### config.mk
export PLATFORM = ihp-sg13g2
export DESIGN_NAME = ethernet_tx
export DESIGN_NICKNAME = d
export VERILOG_FILES = /design/src/rtl/eth_tx_pkg.sv /design/src/rtl/eth_crc32_nibble.sv /design/src/rtl/ethernet_tx.sv
export SDC_FILE = /design/constraint.sdc
export NUM_CORES = 1
export LEC_CHECK = 0
export BUFFER_PORTS_ARGS = -buffer_cell sg13g2_buf_2
export CAP_MARGIN = 10
export CORE_MARGIN = 25
export CORE_UTILIZATION = 50
export CTS_BUF_LIST = sg13g2_buf_4
export CTS_CLUSTER_DIAMETER = 150
export CTS_CLUSTER_SIZE = 8
export DETAILED_ROUTE_END_ITERATION = 16
export PLACE_DENSITY_LB_ADDON = 0.08
export SLEW_MARGIN = 10
export SYNTH_ARGS = -nofsm -noshare
export SYNTH_HDL_FRONTEND = slang
export SYNTH_HIERARCHICAL = 1
export SYNTH_SLANG_ARGS = --single-unit
### constraint.sdc
create_clock -name clk -period 1.9 [get_ports clk]
set_clock_uncertainty 0.1 [all_clocks]
set_input_delay 0.095 -clock clk [delete_from_list [all_inputs] [get_ports clk]]
set_output_delay 0.095 -clock clk [all_outputs]
set_load 0.01 [all_outputs]
### src/rtl/eth_tx_pkg.sv
`default_nettype none
// ============================================================================
// Module      : eth_tx_pkg
// Description : Shared types and constants for the MII Ethernet transmitter.
// Revision    : 1.0 - initial release
// ============================================================================
package eth_tx_pkg;

  typedef enum logic [2:0] {
    IDLE     = 3'd0,
    PREAMBLE = 3'd1,
    HEADER   = 3'd2,
    PAYLOAD  = 3'd3,
    FCS      = 3'd4,
    IFG      = 3'd5
  } eth_tx_state_t;

  localparam logic [7:0]  PREAMBLE_BYTE = 8'h55;
  localparam logic [7:0]  SFD_BYTE      = 8'hD5;
  localparam int          PREAMBLE_LEN  = 8;
  localparam int          HEADER_LEN    = 14;
  localparam int          FCS_LEN       = 4;
  localparam logic [31:0] CRC_POLY_REFL = 32'hEDB88320;
  localparam logic [31:0] CRC_INIT      = 32'hFFFFFFFF;
  // Byte/cycle counter width: covers 1500 payload bytes and the IFG cycle count
  localparam int          CNT_W         = 11;

endpackage
`default_nettype wire

### src/rtl/eth_crc32_nibble.sv
`default_nettype none
// ============================================================================
// Module      : eth_crc32_nibble
// Description : Combinational IEEE 802.3 CRC-32 step over one 4-bit input,
//               reflected form, data bit 0 entering first.
// Revision    : 1.0 - initial release
// ============================================================================
module eth_crc32_nibble
  import eth_tx_pkg::*;
(
  input  logic [31:0] i_crc,
  input  logic [3:0]  i_nib,
  output logic [31:0] o_crc
);

  // Shift the four data bits LSB first through the reflected LFSR
  always_comb begin
    o_crc = i_crc;
    for (int i = 0; i < 4; i++) begin
      if (o_crc[0] ^ i_nib[i]) begin
        o_crc = (o_crc >> 1) ^ CRC_POLY_REFL;
      end else begin
        o_crc = o_crc >> 1;
      end
    end
  end

endmodule
`default_nettype wire

### src/rtl/ethernet_tx.sv
`default_nettype none
// ============================================================================
// Module      : ethernet_tx
// Description : MII (4-bit) Ethernet frame transmitter. Emits preamble/SFD,
//               fixed MAC header, fixed-length payload pulled from a FIFO,
//               and optionally the CRC-32 FCS. Low nibble of each byte first.
//               Build option: define ETH_TX_FCS_EN to generate the FCS field.
// Revision    : 1.0 - initial release
// ============================================================================
module ethernet_tx
  import eth_tx_pkg::*;
#(
  parameter logic [47:0] DST_MAC     = 48'hFF_FF_FF_FF_FF_FF,
  parameter logic [47:0] SRC_MAC     = 48'h00_0A_35_01_02_03,
  parameter logic [15:0] ETH_TYPE    = 16'h88B5,
  parameter int          PAYLOAD_LEN = 1024,
  parameter int          IFG_BYTES   = 12
) (
  input  logic       clk,
  input  logic       rst,
  input  logic [7:0] datain,
  output logic       data_request,
  input  logic       send_enale,
  output logic       tx_ctrl,
  output logic [3:0] phy_txd
);

  localparam logic [111:0]     c_hdr      = {DST_MAC, SRC_MAC, ETH_TYPE};
  localparam logic [CNT_W-1:0] c_pre_last = CNT_W'(PREAMBLE_LEN - 1);
  localparam logic [CNT_W-1:0] c_hdr_last = CNT_W'(HEADER_LEN - 1);
  localparam logic [CNT_W-1:0] c_pay_last = CNT_W'(PAYLOAD_LEN - 1);
  localparam logic [CNT_W-1:0] c_fcs_last = CNT_W'(FCS_LEN - 1);
  localparam logic [CNT_W-1:0] c_ifg_last = CNT_W'(2 * IFG_BYTES - 1);

  // r_state/r_cnt/r_nib describe the nibble currently on the MII pins
  eth_tx_state_t    r_state, w_state_nxt, w_after_state;
  logic [CNT_W-1:0] r_cnt, w_cnt_nxt;
  logic             r_nib, w_nib_nxt;
  logic             w_slot_last;
  logic [3:0]       r_pay_hi, w_pay_hi_nxt;
  logic             r_tx_ctrl, w_tx_ctrl_nxt;
  logic [3:0]       r_txd, w_txd_nxt;
  logic             r_req, w_req_nxt;
  logic [7:0]       w_byte;
  logic [3:0]       w_hdr_idx;

`ifdef ETH_TX_FCS_EN
  logic [31:0] r_crc, w_crc_upd, w_fcs;
  assign w_fcs = ~r_crc;
`endif

  // Advance the frame position by one nibble (or one IFG cycle)
  always_comb begin
    w_state_nxt   = r_state;
    w_cnt_nxt     = r_cnt;
    w_nib_nxt     = r_nib;
    w_slot_last   = 1'b0;
    w_after_state = IDLE;
    case (r_state)
      PREAMBLE: begin w_slot_last = (r_cnt == c_pre_last); w_after_state = HEADER;  end
      HEADER:   begin w_slot_last = (r_cnt == c_hdr_last); w_after_state = PAYLOAD; end
`ifdef ETH_TX_FCS_EN
      PAYLOAD:  begin w_slot_last = (r_cnt == c_pay_last); w_after_state = FCS;     end
      FCS:      begin w_slot_last = (r_cnt == c_fcs_last); w_after_state = IFG;     end
`else
      PAYLOAD:  begin w_slot_last = (r_cnt == c_pay_last); w_after_state = IFG;     end
`endif
      default: ;
    endcase
    case (r_state)
      IDLE: begin
        if (send_enale) begin
          w_state_nxt = PREAMBLE;
          w_cnt_nxt   = '0;
          w_nib_nxt   = 1'b0;
        end
      end
      IFG: begin
        if (r_cnt == c_ifg_last) begin
          w_state_nxt = IDLE;
          w_cnt_nxt   = '0;
        end else begin
          w_cnt_nxt = r_cnt + 1'b1;
        end
      end
`ifdef ETH_TX_FCS_EN
      PREAMBLE, HEADER, PAYLOAD, FCS: begin
`else
      PREAMBLE, HEADER, PAYLOAD: begin
`endif
        if (r_nib) begin
          w_nib_nxt = 1'b0;
          if (w_slot_last) begin
            w_state_nxt = w_after_state;
            w_cnt_nxt   = '0;
          end else begin
            w_cnt_nxt = r_cnt + 1'b1;
          end
        end else begin
          w_nib_nxt = 1'b1;
        end
      end
      default: begin
        w_state_nxt = IDLE;
        w_cnt_nxt   = '0;
        w_nib_nxt   = 1'b0;
      end
    endcase
  end

  // Output nibble, enable and FIFO strobe for the position being entered
  always_comb begin
    w_tx_ctrl_nxt = 1'b0;
    w_txd_nxt     = 4'h0;
    w_req_nxt     = 1'b0;
    w_pay_hi_nxt  = r_pay_hi;
    w_byte        = 8'h00;
    w_hdr_idx     = 4'(HEADER_LEN - 1) - w_cnt_nxt[3:0];
    case (w_state_nxt)
      PREAMBLE: begin
        w_tx_ctrl_nxt = 1'b1;
        w_byte        = (w_cnt_nxt == c_pre_last) ? SFD_BYTE : PREAMBLE_BYTE;
        w_txd_nxt     = w_nib_nxt ? w_byte[7:4] : w_byte[3:0];
      end
      HEADER: begin
        w_tx_ctrl_nxt = 1'b1;
        w_byte        = c_hdr[{w_hdr_idx, 3'b000} +: 8];
        w_txd_nxt     = w_nib_nxt ? w_byte[7:4] : w_byte[3:0];
        // First fetch rides in the last header slot
        w_req_nxt     = !w_nib_nxt && (w_cnt_nxt == c_hdr_last);
      end
      PAYLOAD: begin
        w_tx_ctrl_nxt = 1'b1;
        if (w_nib_nxt) begin
          w_txd_nxt = r_pay_hi;
        end else begin
          // Slot start: the byte requested two cycles ago is on datain now
          w_txd_nxt    = datain[3:0];
          w_pay_hi_nxt = datain[7:4];
        end
        w_req_nxt = !w_nib_nxt && (w_cnt_nxt != c_pay_last);
      end
`ifdef ETH_TX_FCS_EN
      FCS: begin
        w_tx_ctrl_nxt = 1'b1;
        w_txd_nxt     = w_fcs[{w_cnt_nxt[1:0], w_nib_nxt, 2'b00} +: 4];
      end
`endif
      default: ;
    endcase
  end

  // State and registered outputs
  always_ff @(posedge clk) begin
    if (rst) begin
      r_state   <= IDLE;
      r_cnt     <= '0;
      r_nib     <= 1'b0;
      r_pay_hi  <= 4'h0;
      r_tx_ctrl <= 1'b0;
      r_txd     <= 4'h0;
      r_req     <= 1'b0;
    end else begin
      r_state   <= w_state_nxt;
      r_cnt     <= w_cnt_nxt;
      r_nib     <= w_nib_nxt;
      r_pay_hi  <= w_pay_hi_nxt;
      r_tx_ctrl <= w_tx_ctrl_nxt;
      r_txd     <= w_txd_nxt;
      r_req     <= w_req_nxt;
    end
  end

`ifdef ETH_TX_FCS_EN
  eth_crc32_nibble u_crc (
    .i_crc (r_crc),
    .i_nib (w_txd_nxt),
    .o_crc (w_crc_upd)
  );

  // Running CRC over header and payload nibbles as they are registered out
  always_ff @(posedge clk) begin
    if (rst) begin
      r_crc <= CRC_INIT;
    end else if (w_state_nxt == PREAMBLE && w_cnt_nxt == c_pre_last) begin
      r_crc <= CRC_INIT;
    end else if (w_state_nxt == HEADER || w_state_nxt == PAYLOAD) begin
      r_crc <= w_crc_upd;
    end
  end
`endif

  assign tx_ctrl      = r_tx_ctrl;
  assign phy_txd      = r_txd;
  assign data_request = r_req;

endmodule
`default_nettype wire

==> Word level (Yosys, flattened, before mapping) <==
Index checks and enable logic that the tools add are counted.
{ "word_totals": {"reg_bits": 25, "input_bits": 11, "wordCells": 54} }
{ "classes": {"add_sub_neg": 2, "n_eq_ne": 14, "shift": 1, "n_mux": 22, "bitwise": 1, "reduce_logical": 7} }
{ "ops": {"columns": ["operator", "count"], "rows": [
  ["indexed part select 112 x 8 -> 8 bit (first input constant)", 1],
  ["two-way mux 11 bit", 4],
  ["case mux 11 bit (3 select lines)", 1],
  ["== test 11 x 3 -> 1 bit (second input constant)", 2],
  ["== test 11 x 4 -> 1 bit (second input constant)", 2],
  ["case mux 3 bit (3 select lines)", 2],
  ["== test 3 x 2 -> 1 bit (second input constant)", 4],
  ["two-way mux 3 bit", 4],
  ["two-way mux 4 bit", 3],
  ["case mux 4 bit (3 select lines)", 1],
  ["adder 11 x 1 -> 11 bit (second input constant)", 1],
  ["== test 11 x 10 -> 1 bit (second input constant)", 1],
  ["== test 11 x 5 -> 1 bit (second input constant)", 1],
  ["!= test 11 x 10 -> 1 bit (second input constant)", 1],
  ["two-way mux 8 bit", 1],
  ["== test 3 x 1 -> 1 bit (second input constant)", 2],
  ["case mux 1 bit (3 select lines)", 2],
  ["OR reduction 3 bit", 2],
  ["subtractor 4 bit (first input constant)", 1],
  ["== test 3 bit (second input constant)", 1],
  ["zero test 3 bit", 1],
  ["two-way mux 1 bit", 3],
  ["logical AND 1 bit", 2],
  ["case mux 1 bit (2 select lines)", 1],
  ["3 further kinds", 3]
]} }

==> Depth between registers and ports, before layout <==
Gate-level depths: netlist of the first run.
{ "logic_depth": {"depth_word": 9, "mapped_depth": 11} }

==> Worst setup path before layout of the first run <==
No wires, ideal clock.
{ "synth_path": {"path_kind": "register to register", "startpoint": "register r_cnt[5]", "endpoint": "register r_txd[1] (netlist: phy_txd[1])", "setup_time_ns": 0.126, "arrival_time_ns": 1.457, "required_time_ns": 1.674, "slack_ns": 0.217, "stages_incl_launch_ff": 10, "path_buffers": 1, "synth_period_minus_slack_ns": 1.683, "cell_sequence": "dfrbpq_1 -> buf_8 -> nor4_2 -> nand4_1 -> a221oi_1 -> mux2_2 -> nor2_1 -> nand2_1 -> a21o_1 -> o21ai_1"} }
{ "synth_between": {"elab_chain_cells": 9, "word_cells_on_any_way": 20, "cone_classes": "add/sub (1); eq/ne (7); shift (1); mux (11)"} }
{ "synth_rtl": {"columns": ["item", "line", "source"], "rows": [
  ["start, declared", "ethernet_tx.sv:37", "logic [CNT_W-1:0] r_cnt, w_cnt_nxt;"],
  ["start signal, assigned", "ethernet_tx.sv:165", "r_cnt <= w_cnt_nxt;"],
  ["== test 11 x 10 -> 1 bit, or another cell as far along", "ethernet_tx.sv:66", "PAYLOAD: begin w_slot_last = (r_cnt == c_pay_last); w_after_state = IFG; end"],
  ["case mux 1 bit (3 select lines)", "ethernet_tx.sv:59", "case (r_state)"],
  ["two-way mux 11 bit", "ethernet_tx.sv:93", "if (w_slot_last) begin"],
  ["two-way mux 11 bit", "ethernet_tx.sv:91", "if (r_nib) begin"],
  ["case mux 11 bit (3 select lines)", "ethernet_tx.sv:70", "case (r_state)"],
  ["subtractor 4 bit", "ethernet_tx.sv:118", "w_hdr_idx = 4'(HEADER_LEN - 1) - w_cnt_nxt[3:0];"],
  ["indexed part select 112 x 8 -> 8 bit", "ethernet_tx.sv:127", "w_byte = c_hdr[{w_hdr_idx, 3'b000} +: 8];"],
  ["two-way mux 4 bit", "ethernet_tx.sv:128", "w_txd_nxt = w_nib_nxt ? w_byte[7:4] : w_byte[3:0];"],
  ["case mux 4 bit (3 select lines) (*)", "ethernet_tx.sv:119", "case (w_state_nxt)"],
  ["end signal, assigned", "ethernet_tx.sv:169", "r_txd <= w_txd_nxt;"],
  ["end, declared", "ethernet_tx.sv:42", "logic [3:0] r_txd, w_txd_nxt;"]
]} }
Every way passes the cells marked *; elsewhere a longest branch is shown, timed or not.
A chain may end at the register's enable or synchronous reset.

==> Worst setup path in the final report of the first run <==
{ "layout_path": {"startpoint": "register r_state[0]", "endpoint": "register r_req (netlist: data_request)"} }
{ "layout_between": {"elab_chain_cells": 8, "word_cells_on_any_way": 25, "cone_classes": "eq/ne (8); mux (12); reduce/logical (5)"} }
{ "layout_rtl": {"columns": ["item", "line", "source"], "rows": [
  ["start, declared", "ethernet_tx.sv:36", "eth_tx_state_t r_state, w_state_nxt, w_after_state;"],
  ["start signal, assigned", "ethernet_tx.sv:164", "r_state <= w_state_nxt;"],
  ["== test 3 x 2 -> 1 bit or == test 3 x 1 -> 1 bit (tied branches)", "ethernet_tx.sv:59, ethernet_tx.sv:70", null],
  ["case mux 1 bit (3 select lines)", "ethernet_tx.sv:59", null],
  ["two-way mux 11 bit", "ethernet_tx.sv:93", null],
  ["two-way mux 11 bit", "ethernet_tx.sv:91", null],
  ["case mux 11 bit (3 select lines)", "ethernet_tx.sv:70", null],
  ["!= test 11 x 10 -> 1 bit or == test 11 x 4 -> 1 bit (tied branches)", "ethernet_tx.sv:141, ethernet_tx.sv:130", null],
  ["logical AND 1 bit, on equally long branches", "ethernet_tx.sv:141, ethernet_tx.sv:130", null],
  ["case mux 1 bit (2 select lines) (*)", "ethernet_tx.sv:119", null],
  ["end signal, assigned", "ethernet_tx.sv:170", "r_req <= w_req_nxt;"],
  ["end, declared", "ethernet_tx.sv:43", "logic r_req, w_req_nxt;"]
]} }
Marked as above.

==> results of run 1 <==
[worst paths after layout]
kind,startpoint,end,slack [ns],cells after the start
max,r_state[0],data_request,0.07,9
min,rst,data_request,0.03,4
max reg2reg,r_state[0],data_request,0.07,9
min reg2reg,r_pay_hi[0],r_pay_hi[0],0.22,2
[through the flow]
stage,setup TNS (ns),hold slack [ns],std cells
after floorplan,0,0.101,280
after CTS,0,0.0177,348
after global placement,0,0.168,336
final,0,0.0290,354
after detailed placement,0,0.173,336
after global routing,-0.155,0.0318,354
[synthesized netlist by cell type (all sizes together) (8+ instances only)]
library cell	count
a21oi	18
a221oi	9
and2	10
buf	10
dfrbpq	25
inv	11
mux2	9
nand2	29
nand4	8
nor2	27
nor3	8
o21ai	30
[tightest hold or removal path, cell delays in order]
cell and delay, ns:
buf_2 0.06, nor2_1 0.04, nand2b_1 0.07, a21oi_1 0.04
[power by group through the flow]
stage,Combinational [mW],Sequential (mW),Clock (mW)
after global routing,0.118,0.723,0.255
after CTS,0.104,0.723,0.233
after global placement,0.0984,0.733,0
final,0.107,0.724,0.224
after floorplan,0.0702,0.733,0
after detailed placement,0.0984,0.734,0
[repair_timing]
| item | in CTS | in global routing |
|---|---|---|
| resized for setup | 0 | 10 |
| endpoints found under the setup margin | 0 | 9 |
| endpoints found under the hold margin | 4 | 0 |
| setup buffers | 0 | 6 |
| hold buffers | 4 | 0 |
[registers in the layout, summed over array words and instances (netlist names)]
name	cells
r_pay_hi	4
r_state	3
r_cnt	11
r_nib	1
data_request	1
phy_txd	4
tx_ctrl	1
[metal layers]
| layer | vias up | share of wire (%) | GRT usage [%] |
|---|---|---|---|
| Metal3 | 54 | 43 | 9.92 |
| Metal4 | 0 | 4.8 | 0.155 |
| Metal5 | - | 0 | 0 |
| Metal2 | 934 | 52 | 14.9 |
| Metal1 | 1095 | - | - |
[layout make-up]
cell class / instances / share of cell area, %
multi-input cells: 208 / 48.8
flip-flops and latches: 25 / 28.7
repair buffers: 77 / 14.8
tie cells: 25 / 4.22
clock buffers: 5 / 1.69
inverters: 11 / 1.39
clock inverters: 3 / 0.380
[logic make-up after synthesis]
logic type,count (synthesis)
other,1
muxes,9
buffers and inverters,22
xor gates and xnor gates,5
DFF,25
and+or+nand+nor,126
AOI/OAI and AO/OA,68
==> qor.csv, run 1 <==
stage,metric,value,unit
worst_setup_path,crit_arrival,1.81,ns
route,route.vias.total,2083,
finish,final_common_cell,buf_1,
worst_setup_path,end_kind,flip-flop,
yosys,yosys.area_share.simple,32.6,%
placed_design,place_ws,0.0305,ns
timing,drv_fanout,0,
grt,grt_use_total,6.10,%
yosys,synth_flop_cell,dfrbpq_1,
finish,fin_util,65.2,%
grt,antenna_found_initial,0,
grt,grt_max_degree,9,
pwr,clkPwrFrac,21.2,%
die,boundaryPins,17,
worst_setup_path,worst_ep_required_time,1.88,ns
route,via_per_inst,5.88,
yosys,synth_comb_area_leader,simple AND/OR/NAND/NOR gates,
die,die_h,134,um
yosys,synth_mux_area_share,4.78,%
finish,final_nets,364,
yosys,synth_top_area_share,35.1,%
timing,slew_viol_final,0,
die,die-width,134,um
pwr,ir_worst_vdd,2.92,mV
placed_design,io_buffer_count,16,
pwr,combPwrFrac,10.2,%
route,antenna_left,0,
worst_setup_path,crit_slowest_cell,nand4_1,
grt,first_global_vias,2138,
route,wl_metal2,4080,um
min_path,hp-class,in -> reg,
timing,finalCriticalPeriod,1.83,ns
yosys,netlist_area,3490,sq um
finish,area_growth,23.0,%
timing,fin_crit_sh,96.6,%
pwr,leakage,157,nW
finish,n_fill_cell,365,
placed_design,hpwl,6230,um
timing,setup_viol,0,
pwr,p_switching,189,uW
timing,worstMarginPinSlew,0.368,ns
clock_network,cts.reportedPaths.clkPinSlew,0.06,ns
worst_setup_path,cpMostUsedCell,a221oi_1,
clock_network,cts_tree,done,
clock_network,root_buffer,buf_4,
yosys,yosys_warnings,3,
route,wl_per_cell,22.2,um
route,dr.first_iter.drc_count,137,
pwr,seqPwrFrac,68.6,%
finish,fin_area,4300,sq um
die,num_tap_cells,0,
clock_network,htreeDepth,2,
route,wirelength,7850,um
timing,max_slew_margin,85.3,%
yosys,yosysTopAreaCell,dfrbpq_1,
placed_design,placed_area,4070,sq um
yosys,ys_types,34,
die,coreArea,6590,sq um
yosys,synth_compound_area_share,20.0,%
worst_setup_path,critical-path-max-stage-delay,0.24,ns
clock_network,numCtsBuffers,5,
clock_network,cts.sinks,25,
yosys,synth-xor-area-share,2.08,%
worst_setup_path,crit_family,simple AND/OR/NAND/NOR gates,
finish,multi_input_area,2100,sq um
clock_network,clockBufferDepth,2,
yosys,synth_cells,256,
yosys,seq_area_frac_synth,35.1,%
grt,grt_pass1_wl,12400,um
finish,layout_common_cells,"buf_1 (50), o21ai_1 (30), nand2_1 (28)",
timing,setup_ws,0.0655,ns
yosys,synthTopCellsByArea,"dfrbpq_1 (35%), o21ai_1 (7.8%), nand2_1 (6.0%), nor2_1 (5.4%), a21oi_1 (4.7%)",
pwr,pwr_density_cell,246,nW/um^2
pwr,p_total,1.06,mW
grt,grt_overflow,0,
worst_setup_path,worstPathCellList,nand3b_1 -> or4_1 -> a221oi_1 -> buf_2 -> nor2_2 -> a221oi_1 -> nand4_1 -> or3_1 -> a21oi_1,
yosys,avgSynthCellArea,13.6,sq um
placed_design,place_congestion,0.472,
run,maxCapViolCount,0,
route,wl_metal3,3400,um
pwr,p_int,867,uW
yosys,yosys_register_bits,25,
run_status,outcome,finished clean,
route,wl_metal4,378,um
die,initial_core_util,53.0,%
timing,rsz0062_at_grt,true,
finish,drive_gt1_share,12.1,%
worst_setup_path,critPathBufInv,1,
clock_network,clk_latency,0.20,ns
finish,regArea,1230,sq um
die,rows,21,
worst_setup_path,crit_fanout,8,
pwr,switching_share,17.9,%
die,dieArea,17800,sq um
worst_setup_path,critPathLaunchType,flip-flop,
timing,hold_viol,0,
timing,fmax,0.545,GHz
worst_setup_path,worstSetupPathType,reg -> reg,
route,drc,0,
finish,diodes,0,
route,drtPass1Iterations,4,
Power figures use the tool's default switching activity.
==> run 2, diff against run 1 <==
Settings changed: CORE_UTILIZATION 50 to 28.
==> qor.csv, run 2 (synthesis results as in run 1) <==
stage,metric,value,unit
die,num_tap_cells,0,
route,drtPass1Iterations,4,
die,initial_core_util,28.7,%
clock_network,clk_latency,0.20,ns
finish,drive_gt1_share,12.9,%
pwr,seqPwrFrac,67.3,%
worst_setup_path,crit_fanout,3,
worst_setup_path,end_kind,flip-flop,
min_path,hp-class,in -> reg,
finish,largest-register,r_cnt,
pwr,clkPwrFrac,21.8,%
die,coreArea,12200,sq um
pwr,p_switching,202,uW
grt,antenna_found_initial,0,
finish,fin_util,36.7,%
route,dr.first_iter.drc_count,125,
timing,fmax,0.533,GHz
placed_design,placed_area,4170,sq um
route,route.vias.total,2174,
worst_setup_path,ff2ff_path_depth,10,
route,drc,0,
die,boundaryPins,17,
worst_setup_path,crit_arrival,1.85,ns
run,maxCapViolCount,0,
placed_design,place_ws,0.0353,ns
worst_setup_path,r2r_start,r_state[2],
pwr,p_int,871,uW
die,die_h,162,um
clock_network,cts_tree,done,
route,wl_metal2,4560,um
finish,largest_register_ffs,11,
grt,grt_pass1_wl,13600,um
finish,area_growth,27.7,%
route,antenna_left,0,
finish,diodes,0,
timing,drv_fanout,0,
die,dieArea,26100,sq um
pwr,combPwrFrac,10.9,%
worst_setup_path,critPathLaunchType,flip-flop,
finish,fin_area,4460,sq um
timing,setup_viol,0,
grt,grt_overflow,0,
route,wl_per_cell,23.1,um
placed_design,hpwl,6840,um
timing,fin_crit_sh,98.7,%
route,wirelength,8580,um
route,via_per_inst,5.86,
min_path,hold_end,phy_txd[1],
min_path,hold_start,datain[1],
die,die-width,162,um
grt,grt_max_degree,9,
placed_design,place_congestion,0.453,
die,rows,29,
route,wl_metal3,3780,um
placed_design,io_buffer_count,16,
clock_network,htreeDepth,2,
finish,final_common_cell,buf_1,
clock_network,root_buffer,buf_4,
pwr,leakage,493,nW
finish,final_nets,381,
pwr,ir_worst_vdd,2.59,mV
worst_setup_path,worstSetupPathType,reg -> reg,
timing,rsz0062_at_grt,true,
route,wl_metal4,238,um
pwr,switching_share,18.8,%
pwr,pwr_density_cell,241,nW/um^2
finish,layout_common_cells,"buf_1 (64), o21ai_1 (30), nand2_1 (28)",
worst_setup_path,r2r-end,data_request,
timing,hold_viol,0,
worst_setup_path,r2r_slack,0.03,ns
timing,setup_ws,0.0255,ns
clock_network,numCtsBuffers,5,
grt,first_global_vias,2225,
timing,slew_viol_final,0,
timing,worstMarginPinSlew,0.251,ns
grt,grt_use_total,4.51,%
run_status,outcome,finished clean,
worst_setup_path,worst_ep_required_time,1.87,ns
min_path,min_path_cells,4,
timing,finalCriticalPeriod,1.87,ns
clock_network,clockBufferDepth,2,
clock_network,cts.sinks,25,
timing,max_slew_margin,90.0,%
clock_network,cts.reportedPaths.clkPinSlew,0.06,ns
pwr,p_total,1.07,mW
## run 2: cell types whose count changed in the layout (fill, tap and decap cells not counted), sizes merged
cell	delta
buf	+16
dlygate4sd3	+1
## run 2: worst max-delay path by stage
| stage | from | end | slack (ns) | depth (start not counted) |
|---|---|---|---|---|
| after floorplan | r_cnt[5] | phy_txd[1] | 0.22 | 9 |
| after global placement | r_cnt[5] | data_request | 0.04 | 10 |
| after detailed placement | r_cnt[5] | data_request | 0.04 | 10 |
| after CTS | r_cnt[5] | data_request | 0.01 | 10 |
| after global routing | r_state[0] | data_request | -0.11 | 9 |
| final | r_state[2] | data_request | 0.03 | 10 |
## run 2: cell type report
cell class / instances / area [sq um]
inverters: 11 / 59.9
fillers: 820 / 7690
flip-flops and latches: 25 / 1240
tie cells: 25 / 181
repair buffers: 94 / 798
clock buffers: 5 / 72.6
clock inverters: 3 / 16.3
multi-input cells: 208 / 2090
## run 2: through the flow
| stage | hold WS [ns] | setup TNS, ns | cells |
|---|---|---|---|
| floorplan | 0.101 | 0 | 280 |
| global placement | 0.171 | 0 | 346 |
| detailed placement | 0.170 | 0 | 346 |
| CTS | 0.0687 | 0 | 359 |
| global route | 0.0713 | -0.260 | 371 |
| finish | 0.0798 | 0 | 371 |
## run 2: per-layer routing
metal	up-vias	GRT usage, %	part of all wire, %
Metal1	1132	-	-
Metal2	979	11.1	53
Metal3	63	7.37	44
Metal4	0	0	2.8
Metal5	-	0	0
## run 2: repair_timing
action                                  CTS  global route
setup buffers                             0            12
endpoints found under the setup margin    0             9
resized for setup                         0            13
hold endpoints to repair                  9             0
hold buffers                              5             0
## run 2: power by group through the flow
stage | combinational, mW | clock [mW] | sequential, mW
after floorplan | 0.0702 | 0 | 0.733
after global placement | 0.110 | 0 | 0.733
after detailed placement | 0.108 | 0 | 0.733
after CTS | 0.115 | 0.249 | 0.721
after global routing | 0.132 | 0.268 | 0.721
final | 0.117 | 0.235 | 0.723
## run 2: worst max-delay path: stages (launching register included)
cell,delay [ns]
dfrbpq_2,0.21
nand3b_1,0.10
buf_1,0.09
nand4_1,0.19
a221oi_1,0.26
nor2_1,0.08
a221oi_1,0.22
nand4_1,0.18
buf_2,0.12
or3_1,0.13
a21oi_1,0.07
==> run 3, diff against run 2 <==
Settings changed: ABC_AREA set to 1.
==> qor.csv, run 3 <==
stage,metric,value,unit
worst_setup_path,r2r_start,r_cnt[0],
yosys,avgSynthCellArea,12.7,sq um
yosys,synthTopCellsByArea,"dfrbpq_1 (38%), nand2_1 (9.9%), nor2_1 (7.2%), nand2_2 (5.7%), a21oi_1 (5.6%)",
placed_design,place_congestion,0.475,
yosys,yosysMostFrequentCell,nand2_1,
run_status,outcome,finished clean,
finish,final_common_cell,nand2_1,
route,antenna_left,0,
finish,n_fill_cell,800,
timing,slew_viol_final,0,
die,num_tap_cells,0,
grt,grt_overflow,0,
timing,hold_slack,0.0799,ns
die,boundaryPins,17,
worst_setup_path,crit_arrival,1.73,ns
worst_setup_path,crit_fanout,6,
route,route.vias.total,1694,
finish,diodes,0,
min_path,hp-class,in -> reg,
timing,hold_viol,0,
pwr,leakage,470,nW
timing,max_slew_margin,92.5,%
clock_network,root_buffer,buf_4,
pwr,ir_worst_vdd,1.57,mV
timing,fmax,0.572,GHz
pwr,p_int,857,uW
finish,layout_common_cells,"nand2_1 (44), nor2_1 (32), inv_1 (27)",
worst_setup_path,worst_ep_required_time,1.88,ns
min_path,min_path_cells,5,
yosys,yosys_register_bits,25,
min_path,hold_end,phy_txd[1],
timing,tns,0,ns
timing,setup_viol,0,
pwr,clkPwrFrac,21.7,%
die,die-width,157,um
route,dr.first_iter.drc_count,61,
finish,drive_gt1_share,19.6,%
grt,grt_use_total,3.87,%
placed_design,io_buffer_count,16,
grt,first_global_vias,1773,
pwr,combPwrFrac,9.0,%
finish,multi_input_area,1770,sq um
timing,drv_fanout,0,
yosys,ys_types,29,
finish,largest_register_ffs,11,
yosys,synth_cells,254,
timing,worstMarginPinSlew,0.187,ns
pwr,pwr_density_cell,273,nW/um^2
die,initial_core_util,28.6,%
placed_design,dp.cells,300,
die,coreArea,11300,sq um
clock_network,cts.sinks,25,
die,dieArea,24800,sq um
finish,area_growth,18.3,%
route,wl_per_cell,20.6,um
min_path,hold_start,datain[1],
grt,antenna_found_initial,0,
timing,setup_ws,0.153,ns
route,wirelength,6620,um
pwr,seqPwrFrac,69.3,%
clock_network,htreeDepth,2,
route,drtPass1Iterations,4,
yosys,yosys_warnings,3,
worst_setup_path,worstSetupPathType,reg -> reg,
die,rows,28,
grt,grt_pass1_wl,10700,um
finish,fin_cells,321,
yosys,seq_area_frac_synth,37.9,%
clock_network,cts_tree,done,
clock_network,numCtsBuffers,5,
yosys,netlist_area,3230,sq um
worst_setup_path,critPathLaunchType,flip-flop,
clock_network,cts.reportedPaths.clkPinSlew,0.05,ns
finish,final_nets,331,
clock_network,clk_latency,0.20,ns
pwr,switching_share,17.7,%
worst_setup_path,r2r_slack,0.15,ns
yosys,synth_flop_cell,dfrbpq_1,
clock_network,clockBufferDepth,2,
placed_design,hpwl,5390,um
worst_setup_path,r2r-end,phy_txd[1],
route,via_per_inst,5.28,
timing,fin_crit_sh,92.0,%
route,drc,0,
pwr,p_switching,184,uW
yosys,synthTopCellsByCount,"nand2_1 (44), nor2_1 (32), dfrbpq_1 (25)",
yosys,yosysTopAreaCell,dfrbpq_1,
grt,grt_max_degree,9,
yosys,synth_top_area_share,37.9,%
run,maxCapViolCount,0,
worst_setup_path,end_kind,flip-flop,
finish,regArea,1230,sq um
timing,finalCriticalPeriod,1.75,ns
worst_setup_path,ff2ff_path_depth,14,
die,die_h,157,um
finish,largest-register,r_cnt,
placed_design,place_ws,0.146,ns
-- run 3: cell count changes after synthesis, moves of 6 or more --
cell / before / now
and2_1: 10 / 3
nand2_2: 0 / 17
nand2_1: 29 / 44
a221oi_1: 9 / 0
nand4_1: 8 / 1
or2_1: 7 / 1
inv_1: 11 / 24
nor2_1: 26 / 32
o21ai_1: 30 / 13
nand3_1: 7 / 19
mux2_1: 7 / 0
-- run 3: timing repair --
| item | 4_1_cts | 5_1_grt |
|---|---|---|
| hold endpoints to repair | 8 | 0 |
| setup buffers | 0 | 8 |
| endpoints found under the setup margin | 0 | 10 |
| resized for setup | 0 | 4 |
| hold buffers | 5 | 0 |
-- run 3: critical path, cell delays in order, from the launching register on --
cell	delay (ns)
dfrbpq_1	0.26
nand3_1	0.19
buf_1	0.11
nor2_1	0.06
nand2b_1	0.09
nand2_1	0.09
nand2_1	0.10
a21oi_2	0.18
nand3_1	0.14
nand2_2	0.07
nand2_1	0.06
nand2_2	0.04
nand2_1	0.05
nand2_1	0.04
a21oi_1	0.06
-- run 3: power groups by stage --
stage	clock (mW)	combinational [mW]	sequential (mW)
global route	0.258	0.108	0.721
detailed placement	0	0.0869	0.732
finish	0.226	0.0939	0.722
floorplan	0	0.0605	0.733
CTS	0.240	0.0936	0.721
global placement	0	0.0881	0.732
-- run 3: layout make-up --
type | instances | area share [%]
clock inverter | 3 | 0.428
multi-input combinational | 194 | 46.4
inverter | 31 | 5.13
timing repair buffer | 38 | 9.22
sequential | 25 | 32.2
clock buffer | 5 | 1.90
tie | 25 | 4.75
-- run 3: worst max path at each step --
stage                          start            to  slack (ns)
after floorplan           r_state[1]    phy_txd[0]        0.43
after global placement      r_cnt[0]    phy_txd[3]        0.12
after detailed placement  r_state[1]  data_request        0.15
after CTS                 r_state[1]   r_pay_hi[1]        0.13
after global routing        r_cnt[0]    phy_txd[1]       -0.02
final                       r_cnt[0]    phy_txd[1]        0.15
-- run 3: stage by stage --
step	power [mW]	area, sq um	utilization (%)
3_5_place_dp	0.819	3580	31.7
3_3_place_gp	0.820	3580	31.7
4_1_cts	1.05	3750	33.2
6_report	1.04	3820	33.8
2_1_floorplan	0.793	3400	-
5_1_grt	1.09	3820	33.8
-- run 3: cells by family after synthesis --
logic type / after synthesis / synth area share, %
AO/OA/AOI/OAI: 43 / 13.0
XOR/XNOR: 5 / 2.25
buffers and inverters: 34 / 7.20
flip-flops: 25 / 37.9
other: 1 / 0.225
AND/OR/NAND/NOR: 146 / 39.4
-- run 3: routing by layer --
layer / up-vias / track usage, % / routed length, um
Metal5: - / 0 / 0
Metal4: 0 / 0 / 68
Metal3: 16 / 6.23 / 2900
Metal2: 732 / 9.63 / 3650
Metal1: 946 / - / -
